--- config.mk ---
export PLATFORM = ihp-sg13g2
export DESIGN_NAME = usb_ctrl_out_ep_buf_flat
export DESIGN_NICKNAME = d
export VERILOG_FILES = /design/src/rtl/usb_ctrl_out_ep_buf_if.sv /design/src/rtl/usb_ctrl_out_ep_buf.sv /design/src/flat_wrapper.sv
export SDC_FILE = /design/constraint.sdc
export NUM_CORES = 1
export LEC_CHECK = 0
export ABC_AREA = 1
export ABC_CLOCK_PERIOD_IN_PS = 1900
export BUFFER_PORTS_ARGS = -buffer_cell sg13g2_buf_2
export CAP_MARGIN = 20
export CORE_UTILIZATION = 50
export CTS_CLUSTER_SIZE = 6
export DETAILED_ROUTE_END_ITERATION = 8
export PLACE_DENSITY_LB_ADDON = 0.25
export RECOVER_POWER = 25
export SLEW_MARGIN = 5
export SYNTH_ARGS = -nofsm -noshare
export SYNTH_HDL_FRONTEND = slang
export SYNTH_SLANG_ARGS = --single-unit
--- constraint.sdc ---
create_clock -name clk -period 1.9 [get_ports clk]
set_input_delay 0.095 -clock clk [delete_from_list [all_inputs] [get_ports clk]]
set_output_delay 0.095 -clock clk [all_outputs]
set_load 0.02 [all_outputs]
--- src/rtl/usb_ctrl_out_ep_buf_if.sv ---
// Handler-side port bundle of the endpoint 0 OUT buffer.
// The request handler is the master; the buffer is the slave.
interface usb_ctrl_out_ep_buf_if;
    logic       out_ep_req;
    logic       out_ep_grant;
    logic       out_ep_data_avail;
    logic       out_ep_setup;
    logic       out_ep_data_get;
    logic [7:0] out_ep_data;
    logic       out_ep_stall;
    logic       out_ep_acked;

    modport master (
        output out_ep_req, out_ep_data_get, out_ep_stall,
        input  out_ep_grant, out_ep_data_avail, out_ep_setup, out_ep_data, out_ep_acked
    );

    modport slave (
        input  out_ep_req, out_ep_data_get, out_ep_stall,
        output out_ep_grant, out_ep_data_avail, out_ep_setup, out_ep_data, out_ep_acked
    );
endinterface

--- src/rtl/usb_ctrl_out_ep_buf.sv ---
// Control endpoint 0 receive buffer: captures SETUP/OUT payloads, tracks the
// DATA0/DATA1 toggle, answers with ACK/NAK/STALL and replays accepted bytes
// to the request handler with one-cycle read latency.
//
// state     | meaning
// ----------+-----------------------------------------------------------
// IDLE      | buffer empty, waiting for an OUT/SETUP token to endpoint 0
// TOKEN     | token accepted, waiting for the DATA0/DATA1 packet
// DATA      | capturing payload bytes; handshake decided on packet end
// HANDSHAKE | handshake being driven for one cycle
// READY     | accepted payload held for the handler; OUT tokens are NAKed
module usb_ctrl_out_ep_buf #(
    parameter int MAX_PKT = 32
) (
    input  logic                  clk,
    input  logic                  reset,
    input  logic                  rx_addr_match,
    input  logic                  rx_pkt_start,
    input  logic [3:0]            rx_pid,
    input  logic                  rx_data_put,
    input  logic [7:0]            rx_data,
    input  logic                  rx_pkt_end,
    input  logic                  rx_pkt_valid,
    output logic                  tx_pkt_start,
    output logic [3:0]            tx_pid,
    usb_ctrl_out_ep_buf_if.slave  ep
);
    localparam int PW = $clog2(MAX_PKT) + 1;
    localparam logic [PW-1:0] FULL = PW'(MAX_PKT);

    localparam logic [3:0] PID_OUT   = 4'd1;
    localparam logic [3:0] PID_DATA0 = 4'd3;
    localparam logic [3:0] PID_DATA1 = 4'd11;
    localparam logic [3:0] PID_SETUP = 4'd13;
    localparam logic [3:0] PID_ACK   = 4'd2;
    localparam logic [3:0] PID_NAK   = 4'd10;
    localparam logic [3:0] PID_STALL = 4'd14;

    typedef enum logic [2:0] {
        S_IDLE, S_TOKEN, S_DATA, S_HANDSHAKE, S_READY
    } state_t;

    state_t        state;
    state_t        hs_next;
    logic          is_setup;
    logic          exp_toggle;
    logic          rx_toggle;
    logic          overflow;
    logic          nak;
    logic [PW-1:0] wr_ptr;
    logic [PW-1:0] rd_ptr;
    logic [7:0]    pkt_mem [MAX_PKT];

    logic          grant_q;
    logic          avail_q;
    logic          setup_q;
    logic [7:0]    data_q;
    logic          acked_q;

    logic          setup_tok;
    logic          out_tok;
    logic          get_ok;
    logic [PW-1:0] rd_inc;
    logic          drained;
    logic          nak_pending;

    assign setup_tok   = rx_pkt_start && rx_addr_match && (rx_pid == PID_SETUP);
    assign out_tok     = rx_pkt_start && rx_addr_match && (rx_pid == PID_OUT);
    assign get_ok      = ep.out_ep_data_get && grant_q && avail_q;
    assign rd_inc      = rd_ptr + PW'(1);
    assign drained     = get_ok && (rd_inc == wr_ptr);
    // A NAK owed to an incoming packet keeps the buffer in READY until it is sent.
    assign nak_pending = (nak && !rx_pkt_end) || out_tok;

    assign ep.out_ep_grant      = grant_q;
    assign ep.out_ep_data_avail = avail_q;
    assign ep.out_ep_setup      = setup_q;
    assign ep.out_ep_data       = data_q;
    assign ep.out_ep_acked      = acked_q;

    // Payload capture; bytes past the buffer end are dropped.
    always_ff @(posedge clk) begin
        if (state == S_DATA && rx_data_put && wr_ptr != FULL)
            pkt_mem[wr_ptr[PW-2:0]] <= rx_data;
    end

    // Endpoint sequencing FSM with registered outputs.
    always_ff @(posedge clk) begin
        if (reset) begin
            state        <= S_IDLE;
            hs_next      <= S_IDLE;
            is_setup     <= 1'b0;
            exp_toggle   <= 1'b0;
            rx_toggle    <= 1'b0;
            overflow     <= 1'b0;
            nak          <= 1'b0;
            wr_ptr       <= '0;
            rd_ptr       <= '0;
            tx_pkt_start <= 1'b0;
            tx_pid       <= 4'd0;
            grant_q      <= 1'b0;
            avail_q      <= 1'b0;
            setup_q      <= 1'b0;
            data_q       <= 8'd0;
            acked_q      <= 1'b0;
        end else begin
            tx_pkt_start <= 1'b0;
            acked_q      <= 1'b0;
            case (state)
                S_IDLE: begin
                    grant_q <= 1'b0;
                    if (setup_tok || out_tok) begin
                        state    <= S_TOKEN;
                        is_setup <= setup_tok;
                        setup_q  <= setup_tok;
                        if (setup_tok)
                            exp_toggle <= 1'b0;
                    end
                end
                S_TOKEN: begin
                    if (rx_pkt_start) begin
                        if (rx_pid == PID_DATA0 || rx_pid == PID_DATA1) begin
                            state     <= S_DATA;
                            rx_toggle <= (rx_pid == PID_DATA1);
                            overflow  <= 1'b0;
                        end else begin
                            state <= S_IDLE;
                        end
                    end
                end
                S_DATA: begin
                    if (rx_data_put) begin
                        if (wr_ptr == FULL)
                            overflow <= 1'b1;
                        else
                            wr_ptr <= wr_ptr + PW'(1);
                    end
                    if (rx_pkt_end) begin
                        state   <= S_HANDSHAKE;
                        hs_next <= S_IDLE;
                        if (!rx_pkt_valid || overflow) begin
                            wr_ptr <= '0;
                            rd_ptr <= '0;
                        end else if (!is_setup && ep.out_ep_stall) begin
                            tx_pkt_start <= 1'b1;
                            tx_pid       <= PID_STALL;
                            wr_ptr       <= '0;
                            rd_ptr       <= '0;
                        end else if (rx_toggle != exp_toggle) begin
                            // Retransmission of a packet already accepted.
                            tx_pkt_start <= 1'b1;
                            tx_pid       <= PID_ACK;
                            wr_ptr       <= '0;
                            rd_ptr       <= '0;
                        end else begin
                            tx_pkt_start <= 1'b1;
                            tx_pid       <= PID_ACK;
                            acked_q      <= 1'b1;
                            exp_toggle   <= ~exp_toggle;
                            if (wr_ptr != '0 || rx_data_put)
                                hs_next <= S_READY;
                        end
                    end
                end
                S_HANDSHAKE: begin
                    state <= hs_next;
                    if (hs_next == S_READY)
                        avail_q <= 1'b1;
                end
                S_READY: begin
                    grant_q <= ep.out_ep_req;
                    if (setup_tok) begin
                        state      <= S_TOKEN;
                        is_setup   <= 1'b1;
                        setup_q    <= 1'b1;
                        exp_toggle <= 1'b0;
                        nak        <= 1'b0;
                        wr_ptr     <= '0;
                        rd_ptr     <= '0;
                        avail_q    <= 1'b0;
                        grant_q    <= 1'b0;
                    end else begin
                        if (out_tok)
                            nak <= 1'b1;
                        if (nak && rx_pkt_end) begin
                            nak <= 1'b0;
                            if (rx_pkt_valid) begin
                                tx_pkt_start <= 1'b1;
                                tx_pid       <= PID_NAK;
                            end
                        end
                        if (get_ok) begin
                            data_q <= pkt_mem[rd_ptr[PW-2:0]];
                            rd_ptr <= rd_inc;
                        end
                        if (drained)
                            avail_q <= 1'b0;
                        if ((drained || !avail_q) && !nak_pending) begin
                            state   <= S_IDLE;
                            wr_ptr  <= '0;
                            rd_ptr  <= '0;
                            grant_q <= 1'b0;
                        end
                    end
                end
                default: state <= S_IDLE;
            endcase
        end
    end
endmodule

--- src/flat_wrapper.sv ---
// flat-port wrapper written by rule: the top's interface ports become plain ports
module usb_ctrl_out_ep_buf_flat 
#(
    parameter int MAX_PKT = 32
)
  (clk, reset, rx_addr_match, rx_pkt_start, rx_pid, rx_data_put, rx_data, rx_pkt_end, rx_pkt_valid, tx_pkt_start, tx_pid, ep_out_ep_req, ep_out_ep_data_get, ep_out_ep_stall, ep_out_ep_grant, ep_out_ep_data_avail, ep_out_ep_setup, ep_out_ep_data, ep_out_ep_acked);
  usb_ctrl_out_ep_buf_if ep_i ();
  input  logic clk;
  input  logic reset;
  input  logic rx_addr_match;
  input  logic rx_pkt_start;
  input  logic [3:0] rx_pid;
  input  logic rx_data_put;
  input  logic [7:0] rx_data;
  input  logic rx_pkt_end;
  input  logic rx_pkt_valid;
  output logic tx_pkt_start;
  output logic [3:0] tx_pid;
  input wire logic [$bits(ep_i.out_ep_req)-1:0] ep_out_ep_req;
  input wire logic [$bits(ep_i.out_ep_data_get)-1:0] ep_out_ep_data_get;
  input wire logic [$bits(ep_i.out_ep_stall)-1:0] ep_out_ep_stall;
  output wire logic [$bits(ep_i.out_ep_grant)-1:0] ep_out_ep_grant;
  output wire logic [$bits(ep_i.out_ep_data_avail)-1:0] ep_out_ep_data_avail;
  output wire logic [$bits(ep_i.out_ep_setup)-1:0] ep_out_ep_setup;
  output wire logic [$bits(ep_i.out_ep_data)-1:0] ep_out_ep_data;
  output wire logic [$bits(ep_i.out_ep_acked)-1:0] ep_out_ep_acked;
  assign ep_i.out_ep_req = ep_out_ep_req;
  assign ep_i.out_ep_data_get = ep_out_ep_data_get;
  assign ep_i.out_ep_stall = ep_out_ep_stall;
  assign ep_out_ep_grant = ep_i.out_ep_grant;
  assign ep_out_ep_data_avail = ep_i.out_ep_data_avail;
  assign ep_out_ep_setup = ep_i.out_ep_setup;
  assign ep_out_ep_data = ep_i.out_ep_data;
  assign ep_out_ep_acked = ep_i.out_ep_acked;
  usb_ctrl_out_ep_buf #(.MAX_PKT(MAX_PKT)) u_core (.clk(clk), .reset(reset), .rx_addr_match(rx_addr_match), .rx_pkt_start(rx_pkt_start), .rx_pid(rx_pid), .rx_data_put(rx_data_put), .rx_data(rx_data), .rx_pkt_end(rx_pkt_end), .rx_pkt_valid(rx_pkt_valid), .tx_pkt_start(tx_pkt_start), .tx_pid(tx_pid), .ep(ep_i));
endmodule
# ---- Word level (Yosys, flattened, before mapping)
# Memories as Yosys holds them, arrays and structs flattened. A register that Yosys moved wholly into a read port is not among the register bits.
# Index checks and enable logic that the tools add are counted.
dict set report word_totals {
  regBits 31
  latchBits 0
  ramBits 256
  rom_bits 0
  input_bits 22
  out_inout_bits 17
  wordCells 165
  n_memories 1
}
dict set report classes {
  add_sub_neg 2
  multipliers 0
  div 0
  n_lt_le_gt_ge 0
  n_eq_ne 31
  shifts 0
  muxes 69
  bitwise_logic 4
  reduce_logical 44
}
# name words width rd rd_ports_with_merged_regs write_ports line
set memory_table {}
lappend memory_table {u_core.pkt_mem 32 8 1 1 1 usb_ctrl_out_ep_buf.sv:52} ;# logic [7:0] pkt_mem [MAX_PKT];
# operator n
set ops {}
lappend ops {{2-to-1 mux 6 bit} 15}
lappend ops {{2-to-1 mux 1 bit} 28}
lappend ops {{2-to-1 mux 3 bit} 9}
lappend ops {{2-to-1 mux 4 bit} 6}
lappend ops {{case mux 6 bit (2 select lines)} 2}
lappend ops {{inequality test 2 bit, second input constant} 9}
lappend ops {{case mux 3 bit (5 select lines)} 1}
lappend ops {{adder 6 x 1 -> 6 bit, second input constant} 2}
lappend ops {{logical AND 1 bit} 12}
lappend ops {{AND reduction 3 bit} 4}
lappend ops {{AND reduction 6 bit} 2}
lappend ops {{inequality test 2 x 1 -> 1 bit, second input constant} 5}
lappend ops {{case mux 1 bit (2 select lines)} 5}
lappend ops {{== test 4 bit, second input constant} 2}
lappend ops {{case mux 4 bit (2 select lines)} 1}
lappend ops {{AND reduction 4 bit} 2}
lappend ops {{nonzero test 2 bit} 4}
lappend ops {{== test 3 x 2 -> 1 bit, second input constant} 2}
lappend ops {{== test 3 bit, second input constant} 2}
lappend ops {{== test 6 bit} 1}
lappend ops {{== test 6 bit, second input constant} 1}
lappend ops {{logical OR 1 bit} 6}
lappend ops {{inequality test 3 x 1 -> 1 bit, second input constant} 2}
lappend ops {{inequality test 6 bit, second input constant} 1}
lappend ops {{other kinds (16)} 26}

# ---- Depth between registers and ports, before layout
# Gate-level depths: netlist of the first run.
dict set report depth {
  word_depth 8
  mapped_depth 17
}

# ---- Least setup slack after synthesis of the first run
# No wires, ideal clock.
dict set report synth_timing {
  path_kind {register -> register}
  startpoint {reg u_core.rd_ptr[0]}
  endpoint {reg u_core.wr_ptr[4]}
  setup_time_ps 119
  arrival_ps 1316
  required_ps 1781
  setup_slack_ps 465
  path_stages_with_launch 16
  path_buffers 2
  synth_period_minus_slack_ps 1435
  path_cell_list {dfrbpq_1 > buf_8 > nand2_2 > nor3_1 > nand2_1 > xnor2_1 > nand2_1 > nand2_1 > nand2_2 > nand2_2 > nand2_2 > buf_8 > nor2_2 > inv_4 > o21ai_1 > nor2_1}
}
dict set report synth_via {
  elab_chain_cells 7
}
# element line
set synth_lines {}
lappend synth_lines {{from (decl)} usb_ctrl_out_ep_buf.sv:51} ;# logic [PW-1:0] rd_ptr;
lappend synth_lines {{from (signal assigned)} usb_ctrl_out_ep_buf.sv:194} ;# rd_ptr <= rd_inc;
lappend synth_lines {{adder 6 x 1 -> 6 bit} usb_ctrl_out_ep_buf.sv:70} ;# assign rd_inc = rd_ptr + PW'(1);
lappend synth_lines {{== test 6 bit} usb_ctrl_out_ep_buf.sv:71} ;# assign drained = get_ok && (rd_inc == wr_ptr);
lappend synth_lines {{logical AND 1 bit} usb_ctrl_out_ep_buf.sv:71}
lappend synth_lines {{logical OR 1 bit} usb_ctrl_out_ep_buf.sv:198} ;# if ((drained || !avail_q) && !nak_pending) begin
lappend synth_lines {{logical AND 1 bit} usb_ctrl_out_ep_buf.sv:198}
lappend synth_lines {{inequality test 3 x 1 -> 1 bit (no source line)} n/a}
lappend synth_lines {{AND reduction 2 bit (no source line)} n/a}
lappend synth_lines {{to (signal assigned)} usb_ctrl_out_ep_buf.sv:136} ;# wr_ptr <= wr_ptr + PW'(1);
lappend synth_lines {{to (decl)} usb_ctrl_out_ep_buf.sv:50} ;# logic [PW-1:0] wr_ptr;
# No other way between the ends.
# A chain may end at the register's enable or synchronous reset.

==> summary.txt, run 1 <==
Place
  • Pre-CTS setup slack: roughly 0.073 ns
  • Port bufs: 37
  • Post-DP HPWL: just over 40,000 µm
  • Placer congestion estimate: 0.492

STA
  • Hold Vio Cnt, Final: 0
  • Minimum clock period: 1.76 ns
  • Fmax: 567 MHz
  • Final period utilization: 0.928
  • Worst-Margin Slew: roughly 0.53 ns
  • Final setup vio count: 0
  • Max Slew Vio Count: 0
  • Fin worst setup slack: 0.137 ns
  • Hold_ws: between 0.04 and 0.05 ns
  • Max-fanout violation count: 0
  • Slew headroom: 0.790
  • Worst Skew: 0.00806 ns

Routing
  • Drt pass-1 iters: 4
  • WL/cell: ~25 µm
  • Residual DRC: 0
  • Vias per cell: slightly below 6
  • Initial drt markers: between 800 and 900
  • Vias: approximately 12,000
  • Antenna-violating nets left: 0
  • Routed WL: 53,300 µm

Synth
  • Cell area after synthesis: around 26,000 µm²
  • Post-synthesis sequential area ratio: 0.556
  • Synth cell types: 31
  • Yosys Warn Count: 1
  • Cells after Synth: roughly 1,600
  • Yosys reg bits: 292
  • Mapped Avg Cell Area: 15.7 µm²

Layout
  • # diodes: 0
  • Fillers: 2,624
  • Final #Nets: 2,136
  • Share of layout cells above drive strength 1: 0.0665
  • Area Overhead vs Synth: 22.3%

Critical path
  • CP Capture Type: flip-flop
  • Worst-path maximum fanout: 8
  • WS Path Type: reg -> reg
  • Crit. Startpoint: u_core.rd_ptr[0]
  • Critical path data arrival time: 1.96 ns
  • Required time of the critical path: roughly 2.1 ns
  • Critical Path Source Type: flip-flop
  • Reg-to-Reg Start: u_core.rd_ptr[0]

Floorplanning
  • Initial core utilization: 0.509
  • Placement Rows: a little under 60
  • CORE AREA: 50,500 µm²
  • Die W: 262 µm
  • Die area: 68,600 µm²
  • Ports: 39
  • Die Ht: 262 µm
  • Tap cell count: 0

CTS
  • CTS max path bufs: 3
  • CTS Buf Count: 58
  • CTS root buffer: buf_8
  • # Post-CTS Setup Buffers: 0
  • H-tree depth: 3
  • Clock tree from TritonCTS: built
  • Clock latency on the worst-skew pair: 0.33 ns
  • Clock Sinks: just under 300
  • Clock slew at reported path FFs: 0.03 ns

Worst hold path
  • Hold path startpoint: ep_out_ep_stall
  • Worst min path class: in -> reg

Run
  • Max_cap viols: 0

Power and ir drop
  • Switching share of power: 0.146
  • Reg power frac: 0.549
  • Power Internal: 13,000 µW
  • Clock group share of total power: 0.436
  • Total power: 15,200 µW
  • Logic pwr share: 0.015
  • Static Leakage: ~1.4 µW
  • Power per standard cell area: a little under 500 nW/µm²
  • Worst vdd ir: 13.7 mV
  • Net Sw Power: 2220 µW

Global routing
  • Total gr overflow: 0
  • Pin count of the biggest net entering global routing: 9
  • Vias in the first global route: 12,416
  • Metal3 Usage GRT: 0.167
  • Global-route wire length before repair: 82,900 µm
  • Grt Metal4 use: 0.00144
  • GRT Max-Usage Layer: Metal2
  • Initial antenna violation count: 0
  • GR Layer Usage Metal2: 0.246
  • Gr usage total: 0.102

Run status
  • Status: finished, final reports clean
path summary, 6_finish.rpt:
path                               to  slack (ns)  cells after the start
max reg2reg  u_core.ep.out_ep_data[6]        0.14                     11
max          u_core.ep.out_ep_data[6]        0.14                     11
min                  u_core.tx_pid[2]        0.05                      4
min reg2reg     u_core.pkt_mem[25][3]        0.28                      2
flip-flops by register name (all words and copies together) (netlist names), 3 cells and up:
name and cells:
u_core.pkt_mem 256, u_core.ep.out_ep_data 8, u_core.rd_ptr 6, u_core.wr_ptr 6
u_core.state 3, u_core.tx_pid 3
through the flow:
step	instances	instance area (µm²)	TNS [ns]	utilization
2_1_floorplan	1933	27800	0	-
3_3_place_gp	2050	28700	0	0.567
3_5_place_dp	2050	28700	0	0.567
4_1_cts	2120	31500	0	0.623
5_1_grt	2120	31500	-0.0198	0.623
6_report	2120	31500	0	0.623
cells in the mapped netlist (all sizes together):
master,instances,area [µm²]
a21o,1,12.7
a21oi,67,608
a221oi,2,29.0
a22oi,26,282
and2,1,9.07
and3,1,12.7
buf,119,1010
dfrbpq,292,14300
inv,57,328
nand2,393,2950
nand2b,128,1160
nand3,197,1790
nand3b,1,12.7
nand4,3,32.7
nor2,37,279
nor2b,15,136
nor3,19,180
nor4,3,32.7
o21ai,271,2460
tiehi,1,7.26
tielo,1,7.26
xnor2,6,87.1
xor2,1,14.5
timing repair:
action	CTS	global route
hold buffers	4	0
resized for setup	0	4
setup endpoints to repair	0	5
endpoints found under the hold margin	6	0
metal layers:
metal	vias up	routed length (µm)
Metal4	3	1920
Metal2	5765	27100
Metal3	312	24200
Metal5	-	36
Metal1	6388	-
cells in the final DEF, fill, tap and decap left out, types with 9 or more instances in the layout:
cell,instances
nor2_1,34
buf_8,9
buf_2,37
tiehi,292
dfrbpq_1,291
nand2_1,367
nor3_1,18
nor2b_1,15
a22oi_1,26
buf_1,197
nand2b_1,128
a21oi_1,67
nand3_1,197
nand2_2,26
buf_16,56
inv_1,52
o21ai_1,271
critical path, stage by stage (launching register included):
cell,delay [ns]
dfrbpq_2,0.22
buf_2,0.13
inv_1,0.13
buf_2,0.18
buf_1,0.21
nand2b_1,0.10
nand3_1,0.06
a21oi_1,0.11
nor3_1,0.24
o21ai_1,0.13
nand3_1,0.05
a21oi_1,0.07
cell families (layout without fill, tap and decap cells):
kind of cell              after synthesis  count (layout)  synth area share
and+or+nand+nor                       798             798             0.256
xor gates and xnor gates                7               7           0.00395
DFF                                   292             292             0.556
other                                   2             293          0.000564
buffers and inverters                 176             363            0.0518
AOI/OAI and AO/OA                     367             367             0.132
final cells by class:
cell class | instances | area, µm² | area share
clock inverter | 1 | 7.26 | 0.000231
multi-input combinational | 1172 | 10100 | 0.320
inverter | 57 | 330 | 0.0105
timing repair buffer | 240 | 1860 | 0.0591
sequential | 292 | 14300 | 0.455
clock buffer | 65 | 2750 | 0.0875
tie | 293 | 2130 | 0.0676
power by group through the flow:
| stage | sequential (µW) | combinational (µW) | clock (µW) |
|---|---|---|---|
| floorplan | 8400 | 133 | 0 |
| global placement | 8400 | 206 | 0 |
| detailed placement | 8400 | 208 | 0 |
| CTS | 8340 | 214 | 6660 |
| global route | 8340 | 255 | 6890 |
| finish | 8340 | 224 | 6630 |
(Power assumes the default switching activity.)
==> run 2: changes to the inputs <==
--- a/config.mk
+++ b/config.mk
@@ -13,7 +13,6 @@
 export CTS_CLUSTER_SIZE = 6
 export DETAILED_ROUTE_END_ITERATION = 8
 export PLACE_DENSITY_LB_ADDON = 0.25
-export RECOVER_POWER = 25
 export SLEW_MARGIN = 5
 export SYNTH_ARGS = -nofsm -noshare
 export SYNTH_HDL_FRONTEND = slang
==> summary.txt, run 2 (synthesized netlist as in run 1, its figures left out) <==
Run status
  • Status: finished, final reports clean

Routing
  • Residual DRC: 0
  • Vias per cell: 5.89
  • Initial drt markers: just under 800
  • Antenna-violating nets left: 0
  • WL/cell: 25.1 µm
  • Vias: 12,490
  • Routed WL: 53,300 µm
  • Drt pass-1 iters: 4

STA
  • Minimum clock period: 1.77 ns
  • Fin worst setup slack: 0.126 ns
  • Final period utilization: 0.934
  • Final setup vio count: 0
  • TNS Setup: 0 ns
  • Worst Skew: a little over 0.008 ns
  • Slew headroom: 0.787
  • Max Slew Vio Count: 0
  • Max-fanout violation count: 0
  • Worst-Margin Slew: 0.534 ns
  • Fmax: 564 MHz
  • Hold Vio Cnt, Final: 0

CTS
  • Clock slew at reported path FFs: 0.03 ns
  • CTS root buffer: buf_8
  • Clock tree from TritonCTS: built
  • CTS Buf Count: between 50 and 60
  • Clock Sinks: 292
  • Clock latency on the worst-skew pair: 0.33 ns
  • H-tree depth: 3
  • CTS max path bufs: 3
  • # Post-CTS Setup Buffers: 0

Floorplanning
  • Die area: just under 70,000 µm²
  • Die Ht: 262 µm
  • CORE AREA: approximately 50,000 µm²
  • Ports: 39
  • Placement Rows: 59
  • Initial core utilization: 0.509
  • Die W: between 200 and 300 µm
  • Tap cell count: 0

Global routing
  • Metal3 Usage GRT: 0.167
  • Pin count of the biggest net entering global routing: 9
  • GR Layer Usage Metal2: 0.246
  • Vias in the first global route: 12,416
  • Gr usage total: 0.102
  • Initial antenna violation count: 0
  • Grt Metal4 use: 0.00144
  • Total gr overflow: 0
  • GRT Max-Usage Layer: Metal2
  • Global-route wire length before repair: 82,900 µm

Critical path
  • Critical Path Source Type: flip-flop
  • WS Path Type: reg -> reg
  • Crit-path max cell delay: approximately 0.24 ns
  • Slowest-stage cell, CP: nor3_1
  • Critical path data arrival time: 1.97 ns
  • CP Capture Type: flip-flop
  • Crit path cell chain: buf_2 -> inv_1 -> buf_2 -> buf_1 -> nand2b_1 -> nand3_1 -> a21oi_1 -> nor3_1 -> o21ai_1 -> nand3_1 -> a21oi_1
  • Required time of the critical path: 2.10 ns
  • Worst-path maximum fanout: 8
  • Cell family with most CP delay: buffers and inverters
  • WP buf/inv: 4

Layout
  • Final core occ: 0.623
  • Max reg flops: about 260
  • Share of layout cells above drive strength 1: 0.0745
  • Fillers: around 2,600
  • Most frequent cells in the layout: 367 x nand2_1, 292 x tiehi, 291 x dfrbpq_1
  • Area Overhead vs Synth: 22.4%
  • # diodes: 0
  • Final #Nets: 2,136
  • Commonest non-fill, non-tap cell in the layout: nand2_1

Power and ir drop
  • Net Sw Power: between 2000 and 2500 µW
  • Switching share of power: 0.146
  • Worst vdd ir: 13.8 mV
  • Power Internal: 13,000 µW
  • Clock group share of total power: 0.436
  • Logic pwr share: 0.015
  • Static Leakage: between 1 and 1.5 µW
  • Reg power frac: 0.549
  • Power per standard cell area: about 480 nW/µm²

Place
  • Post-DP HPWL: 40,500 µm
  • Port bufs: 37
  • Pre-CTS setup slack: 0.0730 ns
  • Placer congestion estimate: 0.492

Worst hold path
  • Worst min path class: in -> reg

Run
  • Max_cap viols: 0
-- run 2: cell count changes in the layout (fill, tap and decap cells not counted) --
cell,change
buf_2,+17
buf_1,-17
-- run 2: repair_timing --
| item | in CTS | in global routing |
|---|---|---|
| endpoints found under the setup margin | 0 | 5 |
| endpoints found under the hold margin | 6 | 0 |
| hold buffers | 4 | 0 |
| resized for setup | 0 | 4 |
-- run 2: layout make-up --
type / count / area, µm² / share of cell area
sequential: 292 / 14300 / 0.454
clock inverter: 1 / 7.26 / 0.000230
clock buffer: 65 / 2750 / 0.0874
tie: 293 / 2130 / 0.0675
timing repair buffer: 240 / 1890 / 0.0600
inverter: 57 / 330 / 0.0105
multi-input combinational: 1172 / 10100 / 0.320
-- run 2: worst min-delay path, stage by stage --
cell	delay, ns
buf_2	0.06
nand2_1	0.05
nand2b_1	0.08
o21ai_1	0.06
-- run 2: worst paths after layout --
kind | startpoint | to | slack [ns] | cells past startpoint
setup / recovery | u_core.rd_ptr[0] | u_core.ep.out_ep_data[6] | 0.13 | 11
hold / removal | ep_out_ep_stall | u_core.tx_pid[2] | 0.05 | 4
setup reg to reg | u_core.rd_ptr[0] | u_core.ep.out_ep_data[6] | 0.13 | 11
hold reg to reg | u_core.pkt_mem[24][2] | u_core.pkt_mem[24][2] | 0.29 | 2
-- run 2: stage by stage --
stage,instance area [µm²],hold slack (ns),total power (µW),instances
finish,31500,0.0482,15200,2120
detailed placement,28700,0.272,8610,2050
floorplan,27800,0.182,8540,1933
global placement,28700,0.269,8610,2050
CTS,31500,0.0205,15200,2120
global route,31500,0.0401,15500,2120
-- run 2: per-layer routing --
layer	routed length (µm)	part of all wire
Metal4	2170	0.041
Metal2	26900	0.50
Metal5	0	0
Metal3	24300	0.46
-- run 2: power groups by stage --
stage               clock network [µW]  logic [µW]  registers, µW
global route                      6890         256           8340
CTS                               6660         214           8340
global placement                     0         206           8400
finish                            6630         224           8340
detailed placement                   0         208           8400
floorplan                            0         133           8400
==> run 3: changes to the inputs <==
--- a/config.mk
+++ b/config.mk
@@ -13,7 +13,7 @@
 export CTS_CLUSTER_SIZE = 6
 export DETAILED_ROUTE_END_ITERATION = 8
 export PLACE_DENSITY_LB_ADDON = 0.25
-export SLEW_MARGIN = 5
+export SETUP_SLACK_MARGIN = 0.15
 export SYNTH_ARGS = -nofsm -noshare
 export SYNTH_HDL_FRONTEND = slang
 export SYNTH_SLANG_ARGS = --single-unit
==> summary.txt, run 3 (synthesized netlist as in run 1, its figures left out) <==
Critical path
  • Crit-path max cell delay: ~0.47 ns
  • Required time of the critical path: between 2 and 2.5 ns
  • Crit path cell chain: inv_1 -> nor3_1 -> nand2_1 -> buf_1 -> o21ai_1
  • Worst-path maximum fanout: 8
  • Critical Path Source Type: flip-flop
  • WP buf/inv: 2
  • Slowest-stage cell, CP: nor3_1
  • WS Path Type: reg -> reg
  • Cell family with most CP delay: simple AND/OR/NAND/NOR gates
  • CP Capture Type: flip-flop
  • Critical path data arrival time: 1.88 ns

Routing
  • Vias per cell: between 5 and 6
  • WL Metal2: between 20,000 and 30,000 µm
  • Routed WL: 53,600 µm
  • Detail Route Metal3 WL: approximately 24,000 µm
  • WL/cell: 25.1 µm
  • Drt pass-1 iters: 5
  • Vias: ~13,000
  • Initial drt markers: 776
  • Residual DRC: 0
  • Metal4 Wirelength: 2000 µm
  • Antenna-violating nets left: 0

Floorplanning
  • CORE AREA: 50,500 µm²
  • Ports: 39
  • Die Ht: 262 µm
  • Tap cell count: 0
  • Die area: 68,600 µm²
  • Placement Rows: 59
  • Initial core utilization: 0.509
  • Die W: about 260 µm

STA
  • Minimum clock period: 1.70 ns
  • Worst-Margin Slew: 0.551 ns
  • Worst Skew: roughly 0.0084 ns
  • Final setup vio count: 0
  • Hold_ws: 0.0455 ns
  • Hold Vio Cnt, Final: 0
  • Final period utilization: 0.893
  • Unrepaired setup endpoints after global routing: yes
  • Max Slew Vio Count: 0
  • Slew headroom: 0.780
  • TNS Setup: 0 ns
  • Fmax: 589 MHz
  • Max-fanout violation count: 0

Layout
  • Most frequent cells in the layout: 366 x nand2_1, 292 x tiehi, 290 x dfrbpq_1
  • Final #Nets: roughly 2,100
  • # diodes: 0
  • Fillers: 2,607
  • Commonest non-fill, non-tap cell in the layout: nand2_1
  • Seq. cell area: roughly 14,000 µm²
  • Share of layout cells above drive strength 1: 0.0806
  • Max reg flops: roughly 260
  • Fin area: 31,700 µm²
  • Area Overhead vs Synth: 23.0%
  • Multi-input logic area: 10,100 µm²
  • Final core occ: 0.627

Global routing
  • Vias in the first global route: 12,415
  • Global-route wire length before repair: 83,000 µm
  • Total gr overflow: 0
  • Gr usage total: 0.102
  • Pin count of the biggest net entering global routing: 9
  • Initial antenna violation count: 0

CTS
  • H-tree depth: 3
  • Clock latency on the worst-skew pair: 0.33 ns
  • Clock tree from TritonCTS: built
  • CTS max path bufs: 3
  • CTS root buffer: buf_8
  • CTS Buf Count: 58
  • Clock Sinks: 292
  • Clock slew at reported path FFs: 0.02 ns

Place
  • Placer congestion estimate: 0.492
  • Post-DP HPWL: around 41,000 µm
  • Port bufs: 37
  • Cell area after placement: 28,700 µm²

Run status
  • Status: finished, final reports clean

Power and ir drop
  • Total power: between 15,000 and 20,000 µW
  • Worst vdd ir: 9.12 mV
  • Power per standard cell area: 480 nW/µm²
  • Static Leakage: 1.35 µW

Worst hold path
  • Worst min path class: in -> reg

Run
  • Max_cap viols: 0
==> run 3: power breakdown <==
group | switching [µW] | internal [µW]
registers | 2.05 | 8340
logic | 182 | 42.9
clock network | 2030 | 4590
==> run 3: per-stage QoR <==
stage | instances | setup WS, ns
3_5_place_dp | 2050 | 0.0730
4_1_cts | 2120 | 0.151
6_report | 2133 | 0.203
2_1_floorplan | 1933 | 0.465
3_3_place_gp | 2050 | 0.210
5_1_grt | 2133 | 0.122
==> run 3: final timing paths <==
check,from,slack [ns],depth (start not counted),endpoint
setup / recovery,u_core.wr_ptr[3],0.20,5,u_core.pkt_mem[9][4]
hold / removal,ep_out_ep_stall,0.05,4,u_core.tx_pid[2]
setup reg to reg,u_core.wr_ptr[3],0.20,5,u_core.pkt_mem[9][4]
hold reg to reg,u_core.pkt_mem[25][3],0.28,2,u_core.pkt_mem[25][3]
==> run 3: worst min-delay path, stage by stage <==
cell      delay (ns)
buf_2           0.06
nand2_1         0.05
nand2b_1        0.08
o21ai_1         0.06
==> run 3: routing by layer <==
layer   part of all wire  global-route usage  up-vias
Metal5            0.0019                   0        -
Metal4             0.037             0.00144        9
Metal3              0.45               0.167      338
Metal2              0.51               0.246     5791
Metal1                 -                   -     6409
==> run 3: area by class of cell <==
class                   count  area share
flip-flops and latches    292       0.452
multi-input cells        1172       0.319
inverters                  57      0.0105
clock inverters             1    0.000229
clock buffers              65      0.0869
tie cells                 293      0.0672
repair buffers            253      0.0642
==> run 3: repair_timing <==
| action | in CTS | in global routing |
|---|---|---|
| pin swaps | 0 | 4 |
| hold buffers | 4 | 0 |
| hold endpoints to repair | 6 | 0 |
| endpoints found under the setup margin | 1 | 112 |
| cloned | 0 | 0 |
| gates resized for setup | 3 | 20 |
| setup buffers | 0 | 13 |
